$ cat config.mk
export PLATFORM = ihp-sg13g2
export DESIGN_NAME = lvt_wr_dispatch
export DESIGN_NICKNAME = d
export VERILOG_FILES = /design/src/rtl/lvt_wr_dispatch.sv
export SDC_FILE = /design/constraint.sdc
export NUM_CORES = 1
export LEC_CHECK = 0
export BUFFER_PORTS_ARGS = -buffer_cell sg13g2_buf_2
export CAP_MARGIN = 20
export CORE_MARGIN = 25
export CORE_UTILIZATION = 34
export DETAILED_ROUTE_END_ITERATION = 12
export PLACE_DENSITY_LB_ADDON = 0.1
export SYNTH_ARGS = -nofsm -noshare
export SYNTH_HDL_FRONTEND = slang
export SYNTH_SLANG_ARGS = --single-unit
$ cat constraint.sdc
create_clock -name clk -period 1.53 [get_ports clk]
set_input_delay 0.0765 -clock clk [delete_from_list [all_inputs] [get_ports clk]]
set_output_delay 0.0765 -clock clk [all_outputs]
set_load 0.005 [all_outputs]
$ cat src/rtl/lvt_wr_dispatch.sv
// lvt_wr_dispatch: write scheduler in front of the two-write-port LVT memory.
// Buffers an in-order write stream in a FIFO and each cycle pops up to two
// requests onto wr0 (older) and wr1 (younger). It also exposes a
// pending-write hazard check for the read side.
// Optional build macro: LVT_WR_COALESCE_EN. When it is defined, two adjacent
// writes to the same address are merged, so only the younger write issues.
module lvt_wr_dispatch #(
  parameter int ADDR_W = 7,
  parameter int DATA_W = 5,
  parameter int DEPTH  = 8
) (
  input  logic              clk,
  input  logic              rst,
  input  logic              in_valid,
  output logic              in_ready,
  input  logic [ADDR_W-1:0] in_addr,
  input  logic [DATA_W-1:0] in_data,
  input  logic              issue_en,
  output logic              wr0_en,
  output logic [ADDR_W-1:0] wr0_addr,
  output logic [DATA_W-1:0] wr0_data,
  output logic              wr1_en,
  output logic [ADDR_W-1:0] wr1_addr,
  output logic [DATA_W-1:0] wr1_data,
  input  logic [ADDR_W-1:0] chk_addr,
  output logic              chk_hit,
  output logic              busy
);

  localparam int PW = $clog2(DEPTH);
  localparam int CW = PW + 1;

  // FIFO storage. It has no reset: count alone decides which entries are live.
  logic [ADDR_W-1:0] addr_mem [DEPTH];
  logic [DATA_W-1:0] data_mem [DEPTH];

  logic [PW-1:0] wptr, rptr, rptr_n1;
  logic [CW-1:0] count;

  logic              push;
  logic              iss0, iss1;
  logic [1:0]        npop;
  logic [ADDR_W-1:0] head_addr, next_addr;
  logic [DATA_W-1:0] head_data, next_data;

  assign rptr_n1   = rptr + PW'(1);
  assign head_addr = addr_mem[rptr];
  assign head_data = data_mem[rptr];
  assign next_addr = addr_mem[rptr_n1];
  assign next_data = data_mem[rptr_n1];

  // Acceptance depends only on the current occupancy, so a full FIFO refuses
  // a push even if it pops in the same cycle.
  assign in_ready = (count < CW'(DEPTH));
  assign push     = in_valid & in_ready;

  // Issue decision, taken from FIFO contents before the edge. This means a
  // request that was just pushed can never bypass the FIFO.
  always_comb begin
    iss0 = 1'b0;
    iss1 = 1'b0;
    npop = 2'd0;
    if (issue_en && (count != '0)) begin
      if (count == CW'(1)) begin
        iss0 = 1'b1;
        npop = 2'd1;
      end else if (head_addr != next_addr) begin
        iss0 = 1'b1;
        iss1 = 1'b1;
        npop = 2'd2;
      end else begin
`ifdef LVT_WR_COALESCE_EN
        // The older write would be overwritten anyway, so drop it and send
        // only the younger one on wr1.
        iss1 = 1'b1;
        npop = 2'd2;
`else
        // Serialise same-address writes so that both reach memory in order.
        iss0 = 1'b1;
        npop = 2'd1;
`endif
      end
    end
  end

  // Write payload into the tail slot on an accepted push.
  always_ff @(posedge clk) begin
    if (push) begin
      addr_mem[wptr] <= in_addr;
      data_mem[wptr] <= in_data;
    end
  end

  // Pointer and occupancy bookkeeping. Reset drops every buffered request.
  always_ff @(posedge clk or negedge rst) begin
    if (!rst) begin
      wptr  <= '0;
      rptr  <= '0;
      count <= '0;
    end else begin
      if (push) wptr <= wptr + PW'(1);
      rptr  <= rptr + PW'(npop);
      count <= count + CW'(push) - CW'(npop);
    end
  end

  // Registered write ports. The enables pulse for one cycle per issued slot,
  // and addr/data hold their last value while a port is idle.
  always_ff @(posedge clk or negedge rst) begin
    if (!rst) begin
      wr0_en   <= 1'b0;
      wr0_addr <= '0;
      wr0_data <= '0;
      wr1_en   <= 1'b0;
      wr1_addr <= '0;
      wr1_data <= '0;
    end else begin
      wr0_en <= iss0;
      wr1_en <= iss1;
      if (iss0) begin
        wr0_addr <= head_addr;
        wr0_data <= head_data;
      end
      if (iss1) begin
        wr1_addr <= next_addr;
        wr1_data <= next_data;
      end
    end
  end

  // Hazard check against every live FIFO entry plus any write landing this cycle.
  always_comb begin
    logic hit;
    hit = 1'b0;
    for (int i = 0; i < DEPTH; i++) begin
      if ((CW'(i) < count) && (addr_mem[rptr + PW'(i)] == chk_addr)) hit = 1'b1;
    end
    if (wr0_en && (wr0_addr == chk_addr)) hit = 1'b1;
    if (wr1_en && (wr1_addr == chk_addr)) hit = 1'b1;
    chk_hit = rst & hit;
  end

  assign busy = (count != '0) | wr0_en | wr1_en;

endmodule

==> summary.md <==
| Metric | Value |
|---|---|
| Mapped Cells | 784 |
| RSZ-0062 raised after global routing | yes |
| CP Class | reg -> out |
| Rows | 58 |
| Largest net degree at the start of global routing | 17 |
| Total wire length | 40.84 mm |
| Critical Path Sink Type | output pin |
| Final Hold Vio Count | 0 |
| DRC violations left | 0 |
| Synth warnings | 1 |
| Tightest Hold Check Type | in -> reg |
| Fillers | 2852 |
| Iteration-0 DRC Markers | 325 |
| Run status | finished with violations |
| Routed WL per cell | 34.76 um |
| Hpwl dp | 32.25 mm |
| H-tree depth | 5 |
| Max-slew violations | 0 |
| # nets final | 1195 |
| Synth Cell Area | 0.01706 sq mm |
| CP most frequent cell | buf_2 |
| Die width | 274.0 um |
| Clock Sink Count | 132 |
| Worst-Margin Slew | 439.7 ps |
| Unique cell type count in the Yosys netlist | 37 |
| Routed wire length on Metal3 | 19.66 mm |
| Post-synthesis sequential area ratio | 37.90% |
| All-layer global routing usage | 7.183% |
| Slew HR | 82.46% |
| Number of nets with antenna violations after routing | 0 |
| Die Span Y | 274.0 um |
| Clock Skews | 6.379 ps |
| IO Pins | 52 |
| Largest buffer count on any clock path | 3 |
| Metal4 WL post-DR | 977 um |
| Vias in the first global route | 8082 |
| Post-route minimum period | 2249 ps |
| Tcrit/Tclk final | 147.0% |
| Share of the synthesized area in the top cell type | 37.90% |
| CP Cell Sequence | buf_8 -> buf_16 -> buf_2 -> mux4_1 -> xnor2_1 -> nand4_1 -> nor4_2 -> or3_1 -> a221oi_1 -> a21oi_2 -> buf_2 |
| Max-Cap Viols | 0 |
| Synth Register Bits | 132 |
| FMAX | 0.4447 GHz |
| Root Buffer | buf_8 |
| Core ar. | 0.04893 sq mm |
| IO buf count | 51 |
| Highest routed layer | Metal4 |
| Failing checks | max-fanout violations, negative setup slack |
| Layout area overhead | 27.97% |
| Share of layout cells above drive strength 1 | 17.45% |
| GPL Wtd Cong | 0.4933 |
| Final std cells w/o fill | 1175 |
| Critical Path AT | 2170 ps |
| Antenna cells | 0 |
| Final setup viols | 21 |
| Worst Path Buf+Inv | 4 |
| Gr ovfl total | 0 |
| First drt pass iteration count | 4 |
| Critical Path Start Type | register |
| Primary FF master, synth | dfrbpq_1 |
| Post-route setup slack | -718.9 ps |
| DP Worst Slack | -510.5 ps |
| CP max FO | 8 |
| Starting density of the core | 34.86% |
| Area contributors post-synth | dfrbpq_1, mux2_1, mux4_1 |
| CP max stage delay | 300 ps |
| Routed via count | 7224 |
| Die area | 0.07508 sq mm |
| CP required | 1450 ps |
| Slowest stage cell, crit path | mux4_1 |
| Vias per cell | 6.148 |
| Synth area leader | dfrbpq_1 |
| Pins over their fanout limit | 1 |
| Avg Inst Size Synth | 21.76 sq um |
| Metal2 WL | 20.21 mm |
| Total CTS buffers | 49 |
| Worst skew pair latency | 370 ps |
| First-pass GRT wire length | 61.83 mm |
| Placed insts | 1099 |
| Clock transition at path regs | 30 ps |
| Delay-heaviest family, CP | simple AND/OR/NAND/NOR gates |
| CTS tree | built |
| Initial antenna violation count | 0 |
| Tap Count | 0 |
## tightest hold or removal path, cell delays in order
cell and delay [ps]:
buf_2 60, buf_1 130, and2_1 110, xor2_1 60
## repair_timing
action                                  CTS  global route
hold buffers                             14             0
gates cloned                              0             0
setup buffers                             5             4
endpoints found under the setup margin   25            25
hold endpoints to repair                101             0
pin swaps                                17             9
resized for setup                        24             6
## Yosys cell counts (3+ instances only)
cell,number
nand3b_1,4
nor4_1,11
nor2b_1,7
xor2_1,28
nand2_1,11
nand4_1,18
and2_1,6
a21oi_1,8
nor3_1,5
or4_1,4
a21o_1,5
mux2_1,239
inv_1,8
xnor2_1,69
buf_4,9
o21ai_1,14
buf_1,60
mux4_1,61
nand3_1,11
buf_8,8
or2_1,4
buf_2,18
a22oi_1,5
dfrbpq_1,132
or3_1,5
nand2b_1,3
nor2_1,17
## logic make-up after synthesis
logic type | after synthesis | synth area share (%)
muxes | 301 | 39.16
buffers and inverters | 105 | 5.945
DFF | 132 | 37.90
other | 1 | 0.04254
and+or+nand+nor | 114 | 6.668
xor gates and xnor gates | 97 | 8.253
AOI/OAI and AO/OA | 34 | 2.030
## metrics by stage
step	hold WS, ps	TNS, ps	instance area (sq um)	utilization, %
2_1_floorplan	173.5	-1111	17880	-
3_3_place_gp	308.1	-8108	19830	40.53
3_5_place_dp	309.0	-8629	19830	40.53
4_1_cts	77.51	-8288	21770	44.49
5_1_grt	104.1	-10320	21830	44.62
6_report	106.7	-7662	21830	44.62
## layout by cell type (no fill, tap or decap), drive strengths merged
cell           n
or4            4
nand3b         4
nor4          13
buf          374
and3           2
and2           6
a221oi         2
xnor2         69
or3            5
nand4         18
dlygate4sd3   14
mux2         240
tiehi         96
a21o           5
nand2         12
o21ai         14
nor2b          7
a21oi          8
nand3         11
dfrbpq       132
mux4          61
xor2          28
nor3           5
nand2b         3
inv           13
a22oi          5
or2            4
nor2          18
and4           2
## registers in the layout (all words and copies together), names as in the netlist
signal / cells
addr_mem: 56
data_mem: 40
wr0_addr: 7
wr1_addr: 7
wr0_data: 5
wr1_data: 5
count: 4
rptr: 3
wptr: 3
wr0_en: 1
wr1_en: 1
## cell type report
| cell class | count | area, sq um | share of cell area (%) |
|---|---|---|---|
| Multi-Input combinational cell | 546 | 9642 | 44.16 |
| Sequential cell | 132 | 6472 | 29.64 |
| Timing Repair Buffer | 338 | 3438 | 15.75 |
| Clock buffer | 50 | 1511 | 6.923 |
| Tie cell | 96 | 696.7 | 3.191 |
| Inverter | 9 | 50.80 | 0.2327 |
| Clock inverter | 4 | 21.77 | 0.09973 |
## path summary, 6_finish.rpt
| check | start | end | slack, ps | depth (start not counted) |
|---|---|---|---|---|
| setup / recovery | rptr[0] | chk_hit | -720 | 11 |
| hold / removal | issue_en | rptr[1] | 110 | 4 |
| setup reg to reg | rptr[0] | rptr[2] | -390 | 13 |
| hold reg to reg | wr0_data[0] | wr0_data[0] | 310 | 1 |
| max in group asynchronous | rst | wr0_data[1] | 770 | 4 |
| min in group asynchronous | rst | wr1_addr[1] | 330 | 2 |
## metal layers
layer,up-vias,track usage (%)
Metal1,3716,-
Metal2,3402,16.34
Metal3,106,12.35
Metal4,0,0.4447
Metal5,-,0
Power is not shown: default switching activity piles up to over one toggle a cycle in this logic, so the estimate is an artifact.
